[config.mk]
export PLATFORM = asap7
export DESIGN_NAME = stl_uart_packetizer_flat
export DESIGN_NICKNAME = d
export VERILOG_FILES = /design/src/rtl/stl_uart_packetizer_pkg.sv /design/src/rtl/stl_uart_packetizer_if.sv /design/src/rtl/stl_uart_packetizer_fifo.sv /design/src/rtl/stl_uart_packetizer.sv /design/src/flat_wrapper.sv
export SDC_FILE = /design/constraint.sdc
export NUM_CORES = 1
export LEC_CHECK = 0
export BUFFER_PORTS_ARGS = -buffer_cell BUFx3_ASAP7_75t_R
export CAP_MARGIN = 20
export CORE_MARGIN = 1
export CORE_UTILIZATION = 58
export CORNER = BC
export DETAILED_ROUTE_END_ITERATION = 8
export PLACE_DENSITY_LB_ADDON = 0.25
export REMOVE_ABC_BUFFERS = 1
export SYNTH_ARGS = -nofsm -noshare
export SYNTH_HDL_FRONTEND = slang
export SYNTH_SLANG_ARGS = --single-unit
[constraint.sdc]
# times in ps, capacitances in fF
create_clock -name clk -period 400 [get_ports clk]
set_clock_uncertainty 5 [all_clocks]
set_input_delay 80 -clock clk [delete_from_list [all_inputs] [get_ports clk]]
set_output_delay 80 -clock clk [all_outputs]
set_load 0.5 [all_outputs]
[src/rtl/stl_uart_packetizer_pkg.sv]
// Shared types for the SerialTL byte-stream <-> packet converter.
// RX state encoding matches the debug_state output.
package stl_uart_packetizer_pkg;

    localparam int DEF_PACKET_BYTES = 16;

    typedef enum logic [1:0] {
        ST_COLLECT = 2'd0,
        ST_PRESENT = 2'd1,
        ST_STALL   = 2'd2
    } rx_state_t;

    function automatic int idx_w(input int n);
        return (n > 1) ? $clog2(n) : 1;
    endfunction

endpackage

[src/rtl/stl_uart_packetizer_if.sv]
// Byte and packet handshake bundle between the UART handler,
// the packetizer and the UART/TileLink bridges.
interface stl_uart_packetizer_if
    import stl_uart_packetizer_pkg::*;
#(
    parameter int PB = DEF_PACKET_BYTES
);
    logic          data_valid;
    logic          data_ready;
    logic [7:0]    data_in;
    logic          packet_valid;
    logic          packet_ready;
    logic [PB*8-1:0] packet_data;
    logic          tl_response_valid;
    logic          tl_response_ready;
    logic [PB*8-1:0] tl_response_data;
    logic          response_valid;
    logic          response_ready;
    logic [7:0]    response_data;

    modport master (
        output data_valid, data_in, packet_ready,
        output tl_response_valid, tl_response_data,
        output response_ready,
        input  data_ready, packet_valid, packet_data,
        input  tl_response_ready,
        input  response_valid, response_data
    );

    modport slave (
        input  data_valid, data_in, packet_ready,
        input  tl_response_valid, tl_response_data,
        input  response_ready,
        output data_ready, packet_valid, packet_data,
        output tl_response_ready,
        output response_valid, response_data
    );

endinterface

[src/rtl/stl_uart_packetizer_fifo.sv]
// Response packet queue with registered full/empty flags.
// DEPTH must be a power of two so the pointers wrap naturally.
module stl_uart_packetizer_fifo #(
    parameter int WIDTH = 128,
    parameter int DEPTH = 2
) (
    input  logic             clk,
    input  logic             reset,
    input  logic             i_push,
    input  logic [WIDTH-1:0] i_data,
    input  logic             i_pop,
    output logic [WIDTH-1:0] o_data,
    output logic             o_full,
    output logic             o_empty
);
    localparam int AW = $clog2(DEPTH);

    logic [WIDTH-1:0] r_mem [DEPTH];
    logic [AW-1:0]    r_wp;
    logic [AW-1:0]    r_rp;
    logic [AW:0]      r_cnt;
    logic [AW:0]      w_cnt_n;
    logic             r_full;
    logic             r_empty;
    logic             w_push;
    logic             w_pop;

    assign w_push = i_push && !r_full;
    assign w_pop  = i_pop && !r_empty;

    always_comb begin
        w_cnt_n = r_cnt;
        if (w_push && !w_pop)
            w_cnt_n = r_cnt + 1'b1;
        else if (w_pop && !w_push)
            w_cnt_n = r_cnt - 1'b1;
    end

    always_ff @(posedge clk) begin
        if (reset) begin
            r_wp    <= '0;
            r_rp    <= '0;
            r_cnt   <= '0;
            r_full  <= 1'b0;
            r_empty <= 1'b1;
        end else begin
            if (w_push)
                r_wp <= r_wp + 1'b1;
            if (w_pop)
                r_rp <= r_rp + 1'b1;
            r_cnt   <= w_cnt_n;
            r_full  <= (w_cnt_n == (AW+1)'(DEPTH));
            r_empty <= (w_cnt_n == '0);
        end
    end

    always_ff @(posedge clk) begin
        if (w_push)
            r_mem[r_wp] <= i_data;
    end

    assign o_data  = r_mem[r_rp];
    assign o_full  = r_full;
    assign o_empty = r_empty;

endmodule

[src/rtl/stl_uart_packetizer.sv]
// Byte stream <-> packet converter with credit-limited requests,
// inter-byte timeout resync and a multi-packet response queue.
module stl_uart_packetizer
    import stl_uart_packetizer_pkg::*;
#(
    parameter int PACKET_BYTES    = DEF_PACKET_BYTES,
    parameter int MAX_OUTSTANDING = 4,
    parameter int RESP_DEPTH      = 2,
    parameter int TIMEOUT_CYCLES  = 100000
) (
    input  logic clk,
    input  logic reset,
    stl_uart_packetizer_if.slave bus,
    output logic [$clog2(MAX_OUTSTANDING+1)-1:0] outstanding,
    output logic [7:0] timeout_count,
    output logic [$clog2(PACKET_BYTES+1)-1:0] debug_byte_count,
    output logic [1:0] debug_state
);
    localparam int PW = PACKET_BYTES * 8;
    localparam int CW = $clog2(PACKET_BYTES + 1);
    localparam int OW = $clog2(MAX_OUTSTANDING + 1);
    localparam int IW = $clog2(TIMEOUT_CYCLES + 1);
    localparam int XW = idx_w(PACKET_BYTES);

    rx_state_t       r_state;
    rx_state_t       w_next;
    logic [PW-1:0]   r_pkt;
    logic [CW-1:0]   r_cnt;
    logic [IW-1:0]   r_idle;
    logic [7:0]      r_tmo;
    logic [OW-1:0]   r_out;
    logic [XW-1:0]   r_idx;
    logic            w_accept;
    logic            w_last;
    logic            w_idle;
    logic            w_tmo;
    logic            w_pkt_hs;
    logic            w_rsp_hs;
    logic            w_byte_hs;
    logic            w_pop;
    logic            w_credit_full;
    logic            w_full;
    logic            w_empty;
    logic [PW-1:0]   w_head;
    logic [7:0]      w_rsp_byte;

    assign w_accept      = bus.data_valid && (r_state == ST_COLLECT);
    assign w_last        = (r_cnt == CW'(PACKET_BYTES - 1));
    assign w_pkt_hs      = (r_state == ST_PRESENT) && bus.packet_ready;
    assign w_credit_full = (r_out == OW'(MAX_OUTSTANDING));
    assign w_idle        = (r_state == ST_COLLECT) && (r_cnt != '0)
                        && !bus.data_valid;
    assign w_tmo         = w_idle && (r_idle == IW'(TIMEOUT_CYCLES - 1));

    always_ff @(posedge clk) begin
        if (reset)
            r_state <= ST_COLLECT;
        else
            r_state <= w_next;
    end

    always_comb begin
        w_next = r_state;
        unique case (r_state)
            ST_COLLECT:
                if (w_accept && w_last)
                    w_next = w_credit_full ? ST_STALL : ST_PRESENT;
            ST_PRESENT:
                if (bus.packet_ready)
                    w_next = ST_COLLECT;
            ST_STALL:
                if (!w_credit_full)
                    w_next = ST_PRESENT;
            default:
                w_next = ST_COLLECT;
        endcase
    end

    always_ff @(posedge clk) begin
        if (reset) begin
            r_pkt  <= '0;
            r_cnt  <= '0;
            r_idle <= '0;
            r_tmo  <= '0;
        end else begin
            if (w_accept) begin
                for (int i = 0; i < PACKET_BYTES; i++)
                    if (r_cnt == CW'(i))
                        r_pkt[8*i +: 8] <= bus.data_in;
                r_cnt <= r_cnt + 1'b1;
            end else if (w_pkt_hs || w_tmo) begin
                r_cnt <= '0;
            end
            // Idle counter only advances while a partial packet is waiting
            if (w_idle && !w_tmo)
                r_idle <= r_idle + 1'b1;
            else
                r_idle <= '0;
            if (w_tmo && (r_tmo != 8'hFF))
                r_tmo <= r_tmo + 1'b1;
        end
    end

    always_ff @(posedge clk) begin
        if (reset) begin
            r_out <= '0;
        end else if (w_pkt_hs && !w_rsp_hs) begin
            if (!w_credit_full)
                r_out <= r_out + 1'b1;
        end else if (w_rsp_hs && !w_pkt_hs) begin
            if (r_out != '0)
                r_out <= r_out - 1'b1;
        end
    end

    assign w_rsp_hs  = bus.tl_response_valid && !w_full;
    assign w_byte_hs = !w_empty && bus.response_ready;
    assign w_pop     = w_byte_hs && (r_idx == XW'(PACKET_BYTES - 1));

    stl_uart_packetizer_fifo #(
        .WIDTH (PW),
        .DEPTH (RESP_DEPTH)
    ) u_resp_q (
        .clk     (clk),
        .reset   (reset),
        .i_push  (bus.tl_response_valid),
        .i_data  (bus.tl_response_data),
        .i_pop   (w_pop),
        .o_data  (w_head),
        .o_full  (w_full),
        .o_empty (w_empty)
    );

    always_ff @(posedge clk) begin
        if (reset)
            r_idx <= '0;
        else if (w_pop)
            r_idx <= '0;
        else if (w_byte_hs)
            r_idx <= r_idx + 1'b1;
    end

    // Queue storage is not reset, so the byte is forced to 0 when empty
    always_comb begin
        w_rsp_byte = 8'h00;
        for (int i = 0; i < PACKET_BYTES; i++)
            if (!w_empty && (r_idx == XW'(i)))
                w_rsp_byte = w_head[8*i +: 8];
    end

    assign bus.data_ready        = (r_state == ST_COLLECT) && !reset;
    assign bus.packet_valid      = (r_state == ST_PRESENT);
    assign bus.packet_data       = r_pkt;
    assign bus.tl_response_ready = !w_full;
    assign bus.response_valid    = !w_empty;
    assign bus.response_data     = w_rsp_byte;
    assign outstanding           = r_out;
    assign timeout_count         = r_tmo;
    assign debug_byte_count      = r_cnt;
    assign debug_state           = r_state;

endmodule

[src/flat_wrapper.sv]
// flat-port wrapper written by rule: the top's interface ports become plain ports
module stl_uart_packetizer_flat import stl_uart_packetizer_pkg::*;
#(
    parameter int PACKET_BYTES    = DEF_PACKET_BYTES,
    parameter int MAX_OUTSTANDING = 4,
    parameter int RESP_DEPTH      = 2,
    parameter int TIMEOUT_CYCLES  = 100000
)
  (clk, reset, outstanding, timeout_count, debug_byte_count, debug_state, bus_data_valid, bus_data_in, bus_packet_ready, bus_tl_response_valid, bus_tl_response_data, bus_response_ready, bus_data_ready, bus_packet_valid, bus_packet_data, bus_tl_response_ready, bus_response_valid, bus_response_data);
  stl_uart_packetizer_if #(.PB((16))) bus_i ();
  input  logic clk;
  input  logic reset;
  output logic [$clog2(MAX_OUTSTANDING+1)-1:0] outstanding;
  output logic [7:0] timeout_count;
  output logic [$clog2(PACKET_BYTES+1)-1:0] debug_byte_count;
  output logic [1:0] debug_state;
  input wire logic [$bits(bus_i.data_valid)-1:0] bus_data_valid;
  input wire logic [$bits(bus_i.data_in)-1:0] bus_data_in;
  input wire logic [$bits(bus_i.packet_ready)-1:0] bus_packet_ready;
  input wire logic [$bits(bus_i.tl_response_valid)-1:0] bus_tl_response_valid;
  input wire logic [$bits(bus_i.tl_response_data)-1:0] bus_tl_response_data;
  input wire logic [$bits(bus_i.response_ready)-1:0] bus_response_ready;
  output wire logic [$bits(bus_i.data_ready)-1:0] bus_data_ready;
  output wire logic [$bits(bus_i.packet_valid)-1:0] bus_packet_valid;
  output wire logic [$bits(bus_i.packet_data)-1:0] bus_packet_data;
  output wire logic [$bits(bus_i.tl_response_ready)-1:0] bus_tl_response_ready;
  output wire logic [$bits(bus_i.response_valid)-1:0] bus_response_valid;
  output wire logic [$bits(bus_i.response_data)-1:0] bus_response_data;
  assign bus_i.data_valid = bus_data_valid;
  assign bus_i.data_in = bus_data_in;
  assign bus_i.packet_ready = bus_packet_ready;
  assign bus_i.tl_response_valid = bus_tl_response_valid;
  assign bus_i.tl_response_data = bus_tl_response_data;
  assign bus_i.response_ready = bus_response_ready;
  assign bus_data_ready = bus_i.data_ready;
  assign bus_packet_valid = bus_i.packet_valid;
  assign bus_packet_data = bus_i.packet_data;
  assign bus_tl_response_ready = bus_i.tl_response_ready;
  assign bus_response_valid = bus_i.response_valid;
  assign bus_response_data = bus_i.response_data;
  stl_uart_packetizer #(.PACKET_BYTES(PACKET_BYTES), .MAX_OUTSTANDING(MAX_OUTSTANDING), .RESP_DEPTH(RESP_DEPTH), .TIMEOUT_CYCLES(TIMEOUT_CYCLES)) u_core (.clk(clk), .reset(reset), .bus(bus_i), .outstanding(outstanding), .timeout_count(timeout_count), .debug_byte_count(debug_byte_count), .debug_state(debug_state));
endmodule
# Word level (Yosys, flattened, before mapping)
# Memory sizes are Yosys's and may differ from the RTL's. A register that Yosys moved wholly into a read port is not among the register bits.
# Cells that the tools add are included.
# word_totals
mem_count,1
ramBits,256
regBits,173
input_bits,142
out_inout_bits,158
word_cells,183
# op_classes
n_mux,33
reduce_logical,71
n_bitwise,1
add_sub_neg,10
eq_ne,40
# memory_table
memory,words,width,rd,rd_ports_with_merged_regs,wr,line,rtl
u_core.u_resp_q.r_mem,2,128,1,1,1,stl_uart_packetizer_fifo.sv:18,logic [WIDTH-1:0] r_mem [DEPTH];
# ops
op,count
2-to-1 mux 8 bit,16
== test 5 x 4 -> 1 bit (second input constant),8
logical AND 1 bit,33
== test 4 bit (second input constant),8
AND reduction 2 bit,16
== test 5 x 3 -> 1 bit (second input constant),4
adder 17 x 1 -> 17 bit (second input constant),1
== test 17 bit (second input constant),1
== test 4 x 3 -> 1 bit (second input constant),4
2-to-1 mux 2 bit,6
2-to-1 mux 3 bit,4
== test 5 x 2 -> 1 bit (second input constant),2
2-to-1 mux 5 bit,2
adder 8 x 1 -> 8 bit (second input constant),1
== test 4 x 2 -> 1 bit (second input constant),2
zero test 1 bit,8
inequality test 2 bit (second input constant),4
inequality test 8 bit (second input constant),1
one-hot mux 2 bit (3 select lines),1
AND reduction 3 bit,2
nonzero test 2 bit,3
adder 5 x 1 -> 5 bit (second input constant),1
== test 5 x 1 -> 1 bit (second input constant),1
zero test 5 bit,1
other kinds (18),25

# Longest topological paths before layout
# Gate-level depths: netlist of run 1.
# depth
word_depth,18
ltp_mapped,8
ltp_nobuf,5

# Modules after synthesis
# From an unflattened synthesis of run 1, not the netlist that was laid out.
# hier_totals
cells_unflattened,2224
area_unflattened_um2,283.771
# modules_own_cells
mod,seq_area_each_um2,instances,cells_each,area_each_um2
stl_uart_packetizer_fifo,76.691,1,1277,166.212
stl_uart_packetizer,48.697,1,947,117.559

# Least setup slack after synthesis of run 1
# Ideal clock, no wire load.
# synth_path
kind,register -> output
startpoint,"reg u_core.u_resp_q.r_empty, in the netlist u_core.u_resp_q.o_empty"
endpoint,out bus_response_data[3]
n_path_buf,2
arrival_ps,184.7
required_time_ps,315.0
path_slack_ps,130.3
path_stages_with_launch,7
path_cell_list,DFFHQNx1 > BUFx2 > BUFx2 > AND5x1 > OA211x2 > OR4x1 > OR4x1
# synth_between
elab_chain_cells,18
elab_cells_between_ends,33
cone_classes,mux (16); reduce/logical (17)
# synth_lines
item,line,rtl
from (decl),stl_uart_packetizer_fifo.sv:24,logic r_empty;
from (signal assigned),stl_uart_packetizer_fifo.sv:53,r_empty <= (w_cnt_n == '0);
zero test 1 bit *,stl_uart_packetizer.sv:147,if (!w_empty && (r_idx == XW'(i)))
logical AND 1 bit,stl_uart_packetizer.sv:147,
2-to-1 mux 8 bit (15 in series),stl_uart_packetizer.sv:147,
2-to-1 mux 8 bit *,stl_uart_packetizer.sv:147,
to (decl),flat_wrapper.sv:28,output wire logic [$bits(bus_i.response_data)-1:0] bus_response_data;
# Mark *: on every way between the ends. The rest lies on a longest branch, timed or not.

# Worst setup path after layout of run 1
# layout_path
startpoint,reg u_core.r_idx[3]
endpoint,out bus_response_data[4]
# layout_between
elab_chain_cells,18
elab_cells_between_ends,48
cone_classes,eq/ne (15); mux (16); reduce/logical (17)
# layout_lines
item,line,rtl
from (decl),stl_uart_packetizer.sv:32,logic [XW-1:0] r_idx;
from (signal assigned),stl_uart_packetizer.sv:140,r_idx <= r_idx + 1'b1;
zero test 4 bit,stl_uart_packetizer.sv:147,
logical AND 1 bit,stl_uart_packetizer.sv:147,
2-to-1 mux 8 bit (15 in series),stl_uart_packetizer.sv:147,
2-to-1 mux 8 bit *,stl_uart_packetizer.sv:147,
# Marked as above.

==> impl_metrics.json, run 1 <==
{
  "status": "completed",
  "synthAdderAreaFrac_pct": 0,
  "synth_commonest_cells": "DFFHQNx1 (430), AO21x1 (328), INVx1 (284)",
  "clock_path_buffers": 3,
  "wl_um": 6000,
  "final-hold-violation-count": 0,
  "critPathKind": "register to output pin",
  "grt_max_degree": 107,
  "synth_ff_type": "DFFHQNx1",
  "seqCellArea_sq_um": 125,
  "grt-ovfl-total": 0,
  "yosys.area_share.simple_pct": 22.3,
  "ios": 300,
  "die_area_sq_um": 563,
  "syn_avg_cell_area_sq_um": 0.126,
  "groute.usage.overall_pct": 12.3,
  "pwr_density_cell_nw_per_um2": 13500,
  "numClockSinks": 430,
  "synth_warnings": 1,
  "fmax_mhz": 2550,
  "die_h_um": 23.7,
  "p_clk_share_pct": 28.5,
  "synthTopCellsByArea": "DFFHQNx1 (46%), AO21x1 (10%), OA211x2 (9.8%)",
  "use_m4_pct": 3.06,
  "drive_above_1_share_pct": 28.2,
  "endpoint_kind": "output pin",
  "p_switching_w": 0.00110,
  "ys_seq_area_share_pct": 45.8,
  "gp_congestion": 0.570,
  "drt_iter0_drc": 572,
  "cap_violations": 0,
  "cp-start-kind": "register",
  "via_per_inst": 7.67,
  "setup_violations": 0,
  "synth_area_sq_um": 274,
  "row_count": 80,
  "fin_setup_tns_ps": 0,
  "die_x_um": 23.7,
  "synth_compound_area_share_pct": 22.6,
  "synth_xor_xnor_area_share_pct": 0.644,
  "grt-busiest-layer": "M2",
  "crit_required_ps": 315,
  "relSlewSlack_pct": 12.7,
  "cts.clk_slew.worst_paths_ps": 22,
  "first_pass_iters": 4,
  "synth_comb_area_leader": "compound AO/OA/AOI/OAI gates",
  "drv_slew": 0,
  "design.core.area_sq_um": 468,
  "htreeDepth": 1,
  "holdCritPathClass": "primary input to register",
  "fillerInstances": 2393,
  "cts_buffers": 22,
  "p_int_w": 0.00304,
  "use_m3_pct": 23.8,
  "synthCells": 2166,
  "clk_latency_ps": 72,
  "cts_tree": "done",
  "p_sw_share_pct": 26.6,
  "path_max_fanout": 12,
  "wl_per_cell_um": 2.36,
  "ant_nets": 0,
  "initial_utilization_pct": 58.6,
  "min_period_ps": 392,
  "diodes": 0,
  "m2_usage_pct": 30.1,
  "p_comb_share_pct": 17.7,
  "synth_most_common_cell": "DFFHQNx1",
  "hpwlAfterDp_um": 4320,
  "grt_pass1_vias": 17900,
  "syn_to_final_growth_pct": 12.4,
  "synth.top_cell.area_share_pct": 45.8,
  "root_buffer": "BUFx8",
  "p_seq_share_pct": 53.8,
  "synth_cell_type_count": 33,
  "grt_first_pass_wirelength_um": 9150,
  "holdWs_ps": 12.1,
  "worstPathArrival_ps": 307,
  "num-nets-final": 2512,
  "leakage_nw": 206,
  "vias": 19500,
  "multiInputGateArea_sq_um": 125,
  "ys_seq_elements": 430,
  "port_buffers": 299,
  "hold_buffers": 0,
  "tightest_slew_ps": 279,
  "vdd_drop_max_mv": 9.09,
  "yosysTopAreaCell": "DFFHQNx1",
  "route.detailed.drc": 0,
  "period_share_pct": 97.9,
  "synth-async-reset-ratio_pct": 0
}
==> metal layers <==
layer / vias up / routed length [um]
M1: 7607 / -
M2: 10500 / 2290
M3: 1207 / 2780
M4: 246 / 619
M5: 2 / 303
M6: 2 / 0
M7: - / 3
==> cell families (layout without fill, tap and decap cells) <==
kind of cell | count (synthesis) | count (layout)
xor gates and xnor gates | 11 | 11
and+or+nand+nor | 676 | 676
buffers and inverters | 437 | 657
DFF | 430 | 430
AOI/OAI and AO/OA | 612 | 612
==> metrics by stage <==
step | total power (W) | utilization (%) | instances | cell area [sq um] | worst slack (ps)
2_1_floorplan | 0.00298 | - | 2013 | 263 | -414
3_3_place_gp | 0.00300 | 63.6 | 2500 | 297 | 72.1
3_5_place_dp | 0.00301 | 63.6 | 2500 | 297 | 68.5
4_1_cts | 0.00415 | 65.6 | 2541 | 307 | 3.31
5_1_grt | 0.00424 | 65.8 | 2546 | 308 | -0.134
6_report | 0.00414 | 65.8 | 2546 | 308 | 8.26
==> layout make-up <==
cell class                      instances  share of cell area [%]
Clock buffer                           35                    2.85
Clock inverter                          5                   0.152
Inverter                              284                    4.05
Multi-Input combinational cell       1299                    40.7
Sequential cell                       430                    40.8
Tap cell                              160                    1.52
Timing Repair Buffer                  333                    9.95
==> worst max-delay path, stage by stage (launching register included) <==
cell      delay, ps
DFFHQNx2         61
INVx2            20
AND5x1           37
OA211x2          36
OR4x1            30
OR4x1            30
BUFx3            14
==> power groups by stage <==
stage                     sequential [W]  clock (W)  combinational, W
final                            0.00223    0.00118          0.000734
after global routing             0.00224    0.00123          0.000773
after CTS                        0.00223    0.00118          0.000730
after detailed placement         0.00228          0          0.000725
after global placement           0.00228          0          0.000716
after floorplan                  0.00226          0          0.000726
==> state kept, by name, summed over array words and instances (netlist names), 2 cells and up, named ones only <==
register                 flops
u_core.r_idle               17
u_core.timeout_count         8
u_core.u_resp_q.r_cnt        2
u_core.debug_state           2
u_core.r_idx                 4
u_core.outstanding           3
u_core.bus.packet_data     128
u_core.debug_byte_count      5
u_core.u_resp_q.r_mem      256
==> repair_timing <==
action	4_1_cts	5_1_grt
setup endpoints to repair	7	8
setup buffers	1	5
resized for setup	3	8
==> placed cells by master (no fill, tap or decap), types with 2 or more instances in the layout <==
cell type / count
OR4x1: 50
BUFx8: 3
OR2x2: 11
AND4x1: 8
AND5x1: 11
NOR2x1: 277
DFFHQNx1: 424
OA211x2: 230
OR5x1: 12
INVx2: 3
OR3x1: 47
BUFx2: 3
BUFx6f: 14
AND3x1: 24
XOR2x2: 5
OA21x2: 5
OAI21x1: 42
INVx1: 281
AOI21x1: 3
BUFx3: 317
BUFx12: 2
INVx3: 3
XNOR2x2: 6
NAND2x1: 203
DFFHQNx2: 5
AND5x2: 3
BUFx24: 3
AND2x2: 20
AO21x1: 328
BUFx16f: 20
BUFx4f: 6
==> path summary, 6_finish.rpt <==
path / from / end / slack [ps] / depth (start not counted)
max: u_core.r_idx[3]$_SDFFE_PP0P_ / bus_response_data[4] / 8 / 6
min: bus_tl_response_data[51] / u_core.u_resp_q.r_mem[0][51]$_DFFE_PP_ / 12 / 2
max reg2reg: u_core.u_resp_q.o_full$_SDFF_PP0_ / u_core.u_resp_q.r_mem[1][27]$_DFFE_PP_ / 83 / 5
min reg2reg: u_core.timeout_count[7]$_SDFFE_PP0P_ / u_core.timeout_count[7]$_SDFFE_PP0P_ / 38 / 1
Power figures use the tool's default switching activity.
==> run 2: changes to the inputs <==
SETUP_SLACK_MARGIN = 30.0   (was not set)
==> run 2 against run 1 <==
Hold slack better by 0.14 ps; die area did not move; sequential share of layout area fell by 0.43 points; combinational power grew 2%; global-route usage increased by 0.17 points; count of clock-buffer cells in the layout is the same; fmax up 5.5%; total power rose by 0.18%; critical path depth is the same; critical path type unchanged.
==> impl_metrics.json, run 2 (synthesis results as in run 1) <==
{
  "status": "completed",
  "num-nets-final": 2523,
  "grt_max_degree": 107,
  "p_clk_share_pct": 28.4,
  "fillerInstances": 2358,
  "ios": 300,
  "final-hold-violation-count": 0,
  "seqCellArea_sq_um": 125,
  "clk_latency_ps": 73,
  "top_register": "u_core.u_resp_q.r_mem",
  "p_int_w": 0.00305,
  "largest_register_ffs": 256,
  "ff2ff_setup_slack_ps": 94,
  "initial_utilization_pct": 58.6,
  "groute.usage.overall_pct": 12.5,
  "drv_slew": 0,
  "final_common_cell": "DFFHQNx1",
  "setup_violations": 0,
  "cap_violations": 0,
  "ant_nets": 0,
  "grt_first_pass_wirelength_um": 9260,
  "period_share_pct": 92.8,
  "drive_above_1_share_pct": 29.1,
  "p_seq_share_pct": 53.6,
  "pwr_density_cell_nw_per_um2": 13300,
  "hold_buffers": 0,
  "wl_per_cell_um": 2.36,
  "worstPathArrival_ps": 286,
  "tightest_slew_ps": 246,
  "design.core.area_sq_um": 468,
  "die_area_sq_um": 563,
  "vdd_drop_max_mv": 9.05,
  "final_cells": 2557,
  "crit_required_ps": 315,
  "first_pass_iters": 4,
  "row_count": 80,
  "hpwlAfterDp_um": 4320,
  "gp_congestion": 0.570,
  "htreeDepth": 1,
  "relSlewSlack_pct": 23.1,
  "fmax_mhz": 2690,
  "dp_cells": 2500,
  "cp-start-kind": "register",
  "grt_pass1_vias": 18000,
  "multiInputGateArea_sq_um": 127,
  "min_period_ps": 371,
  "cts_tree": "done",
  "p_sw_share_pct": 26.6,
  "drt_iter0_drc": 543,
  "cts_buffers": 22,
  "die_h_um": 23.7,
  "numClockSinks": 430,
  "clock_path_buffers": 3,
  "path_max_fanout": 8,
  "root_buffer": "BUFx8",
  "route.detailed.drc": 0,
  "diodes": 0,
  "endpoint_kind": "output pin",
  "mostFrequentLayoutCells": "DFFHQNx1 (424), AO21x1 (328), BUFx3 (319)",
  "vias": 19600,
  "grt-ovfl-total": 0,
  "cts.clk_slew.worst_paths_ps": 21,
  "syn_to_final_growth_pct": 13.6,
  "die_x_um": 23.7,
  "critPathKind": "register to output pin",
  "rsz0062_at_grt": "true",
  "holdCritPathClass": "primary input to register",
  "p_comb_share_pct": 18.0,
  "holdWs_ps": 12.2,
  "leakage_nw": 210,
  "port_buffers": 299,
  "via_per_inst": 7.66,
  "p_switching_w": 0.00111,
  "wl_um": 6050
}
run 2: cell types whose count changed in the layout (fill, tap and decap cells not counted), moves of 2 or more:
cell	before	now
AND5x1	11	2
BUFx10	0	2
BUFx6f	14	17
BUFx4f	6	9
AND4x2	1	4
AND5x2	3	12
AND4x1	8	5
INVx1	281	279
BUFx3	317	319
run 2: final timing paths:
| path | cells after the start | to | startpoint |
|---|---|---|---|
| setup / recovery | 6 | bus_response_data[6] | u_core.r_idx[1]$_SDFFE_PP0P_ |
| hold / removal | 2 | u_core.u_resp_q.r_mem[0][59]$_DFFE_PP_ | bus_tl_response_data[59] |
| setup reg to reg | 5 | u_core.u_resp_q.r_mem[1][27]$_DFFE_PP_ | u_core.u_resp_q.o_full$_SDFF_PP0_ |
| hold reg to reg | 1 | u_core.timeout_count[7]$_SDFFE_PP0P_ | u_core.timeout_count[7]$_SDFFE_PP0P_ |
run 2: timing repair:
item | CTS | global route
setup endpoints to repair | 8 | 8
pin swaps | 0 | 1
setup buffers | 16 | 1
gates resized for setup | 23 | 12
run 2: routing by layer:
metal / vias up / GRT usage (%) / share of wire, % / wire length (um)
M1: 7629 / - / - / -
M2: 10500 / 30.5 / 38 / 2300
M3: 1195 / 24.4 / 47 / 2830
M4: 249 / 2.94 / 10 / 614
M5: 2 / 3.45 / 4.9 / 294
M6: 2 / 0 / 0 / 0
M7: - / 0 / 0.033 / 2
run 2: critical path: stages (launching register included):
cell,delay (ps)
DFFHQNx2,53
BUFx3,24
AND5x2,26
OA211x2,32
OR4x1,32
OR4x1,30
BUFx3,14
run 2: through the flow:
stage,power [W],instance area (sq um),util (%),setup TNS [ps],setup WS (ps)
after floorplan,0.00298,263,-,-100498,-414
after global placement,0.00300,297,63.6,0,72.1
final,0.00415,311,66.5,0,28.8
after global routing,0.00425,311,66.5,0,21.9
after detailed placement,0.00301,297,63.6,0,68.5
after CTS,0.00416,311,66.4,0,29.7
run 2: final cells by class:
cell class / count / share of cell area, %
multi-input cells: 1299 / 40.8
clock inverters: 5 / 0.150
repair buffers: 344 / 10.4
inverters: 284 / 4.02
flip-flops and latches: 430 / 40.3
well taps: 160 / 1.50
clock buffers: 35 / 2.82
run 2: power groups by stage:
| stage | Clock (W) | Sequential, W | Combinational [W] |
|---|---|---|---|
| final | 0.00118 | 0.00223 | 0.000747 |
| after global routing | 0.00123 | 0.00224 | 0.000786 |
| after CTS | 0.00118 | 0.00223 | 0.000743 |
| after detailed placement | 0 | 0.00228 | 0.000725 |
| after global placement | 0 | 0.00228 | 0.000716 |
| after floorplan | 0 | 0.00226 | 0.000726 |
==> run 3: changes to the inputs <==
--- a/config.mk
+++ b/config.mk
@@ -11,4 +11,5 @@
 export CORE_UTILIZATION = 58
 export CORNER = BC
+export CTS_CLUSTER_SIZE = 12
 export DETAILED_ROUTE_END_ITERATION = 8
 export PLACE_DENSITY_LB_ADDON = 0.25
--- a/constraint.sdc
+++ b/constraint.sdc
@@ -4,3 +4,3 @@
 set_input_delay 80 -clock clk [delete_from_list [all_inputs] [get_ports clk]]
 set_output_delay 80 -clock clk [all_outputs]
-set_load 0.5 [all_outputs]
+set_load 2 [all_outputs]
==> run 3 against run 2 <==
Hold slack better by 2.3 ps; critical path depth stayed put; die area stayed put; largest cell class unchanged.
==> impl_metrics.json, run 3 (synthesis results as in run 1) <==
{
  "holdCritPathClass": "primary input to register",
  "relSlewSlack_pct": 55.5,
  "worstPathArrival_ps": 289,
  "min_period_ps": 374,
  "status": "completed",
  "final_cells": 2579,
  "route.detailed.drc": 0,
  "root_buffer": "BUFx8",
  "numClockSinks": 430,
  "dp_cells": 2497,
  "die_area_sq_um": 563,
  "clk_latency_ps": 73,
  "largest_register_ffs": 256,
  "rr_worst_depth": 4,
  "critPathKind": "register to output pin",
  "ff2ff_setup_slack_ps": 128,
  "top_register": "u_core.u_resp_q.r_mem",
  "wl_um": 6170,
  "crit_required_ps": 315,
  "grt_max_degree": 107,
  "path_cells": "BUFx6f -> AND5x2 -> OA211x2 -> OR4x1 -> OR4x1 -> BUFx3",
  "worstHoldStart": "bus_tl_response_data[22]",
  "rr_startpoint": "u_core.debug_state[1]$_SDFFE_PP0P_",
  "die_h_um": 23.7,
  "endpoint_kind": "output pin",
  "rr_endpoint": "u_core.bus.packet_data[115]$_SDFFE_PP0P_",
  "slowest_stage": "DFFHQNx2",
  "cts.clk_slew.worst_paths_ps": 10,
  "design.core.area_sq_um": 468,
  "row_count": 80,
  "ios": 300,
  "vdd_drop_max_mv": 9.22,
  "p_switching_w": 0.00117,
  "num-nets-final": 2550,
  "htreeDepth": 2,
  "max_stage_delay_ps": 51,
  "final-hold-violation-count": 0,
  "fin_util_pct": 67.9,
  "final_common_cell": "DFFHQNx1",
  "die_x_um": 23.7,
  "wl_per_cell_um": 2.39,
  "drt_iter0_drc": 532,
  "cp-start-kind": "register",
  "drive_above_1_share_pct": 29.8,
  "cts_tree": "done",
  "leakage_nw": 218,
  "vias": 19900,
  "mostFrequentLayoutCells": "DFFHQNx1 (424), AO21x1 (328), BUFx3 (320)",
  "tightest_slew_ps": 143,
  "hold_depth": 2,
  "clock_path_buffers": 3,
  "drv_slew": 0,
  "grt_pass1_vias": 18200,
  "grt_first_pass_wirelength_um": 9300,
  "cts_buffers": 41,
  "pwr_density_cell_nw_per_um2": 14400,
  "hpwlAfterDp_um": 4280,
  "path_max_fanout": 8,
  "syn_to_final_growth_pct": 16.0,
  "period_share_pct": 93.5,
  "grt-ovfl-total": 0,
  "crit_top_cell": "OR4x1",
  "diodes": 0,
  "cap_violations": 0,
  "initial_utilization_pct": 58.6,
  "p_clk_share_pct": 34.6,
  "critPathTopFamily": "simple AND/OR/NAND/NOR gates",
  "groute.usage.overall_pct": 12.6,
  "crit_start": "u_core.r_idx[0]$_SDFFE_PP0P_",
  "via_per_inst": 7.70,
  "first_pass_iters": 5,
  "rsz0062_at_grt": "true",
  "p_sw_share_pct": 25.6,
  "setup_violations": 0,
  "holdPathEnd": "u_core.u_resp_q.r_mem[0][22]$_DFFE_PP_",
  "p_comb_share_pct": 16.5,
  "p_seq_share_pct": 49.0,
  "port_buffers": 299,
  "ant_nets": 0,
  "fmax_mhz": 2670,
  "p_int_w": 0.00340,
  "gp_congestion": 0.582,
  "path_buf_inv": 2
}
-- run 3: area by class of cell --
class / count / area, sq um
Fill cell: 2359 / 150
Clock buffer: 53 / 13.8
Inverter: 284 / 12.6
Clock inverter: 1 / 0.146
Sequential cell: 430 / 125
Timing Repair Buffer: 352 / 33.9
Tap cell: 160 / 4.67
Multi-Input combinational cell: 1299 / 127
-- run 3: metal layers --
metal  wire [um]  share of wire [%]  global-route usage [%]
M6             1              0.016                  0.0329
M2          2290                 37                    30.0
M7             4              0.065                  0.0797
M3          2900                 47                    24.5
M5           280                4.5                    3.65
M4           693                 11                    3.89
-- run 3: worst max-delay path by stage --
stage | endpoint | cells past startpoint
after floorplan | bus_response_data[0] | 3
after global placement | bus_response_data[7] | 6
after detailed placement | bus_response_data[7] | 6
after CTS | bus_response_data[3] | 6
after global routing | bus_response_data[6] | 6
final | bus_response_data[6] | 6
-- run 3: stage by stage --
step	cell area, sq um	setup TNS (ps)	power, W	hold WS [ps]	setup WS, ps
6_report	318	0	0.00458	14.5	26.1
3_3_place_gp	297	0	0.00300	37.1	70.8
4_1_cts	316	0	0.00458	11.7	28.0
5_1_grt	318	0	0.00469	11.4	21.9
2_1_floorplan	263	-100592	0.00299	35.0	-420
3_5_place_dp	297	0	0.00301	37.6	65.6
-- run 3: timing repair --
item                                    in CTS  in global routing
endpoints found under the setup margin       8                  8
setup buffers                               19                  2
cloned                                       1                  6
hold buffers                                 0                  0
pin swaps                                    8                 22
resized for setup                           40                 27
-- run 3: worst reg2reg max path, delay by kind of cell (launching register included) --
family	cells	stage delay, ps
flops	1	57
simple gates	3	176
compound gates	1	23
-- run 3: power groups by stage --
stage	sequential, W	clock, W	combinational, W
2_1_floorplan	0.00226	0	0.000732
3_3_place_gp	0.00228	0	0.000722
3_5_place_dp	0.00228	0	0.000730
4_1_cts	0.00224	0.00159	0.000748
5_1_grt	0.00225	0.00164	0.000792
6_report	0.00224	0.00158	0.000755
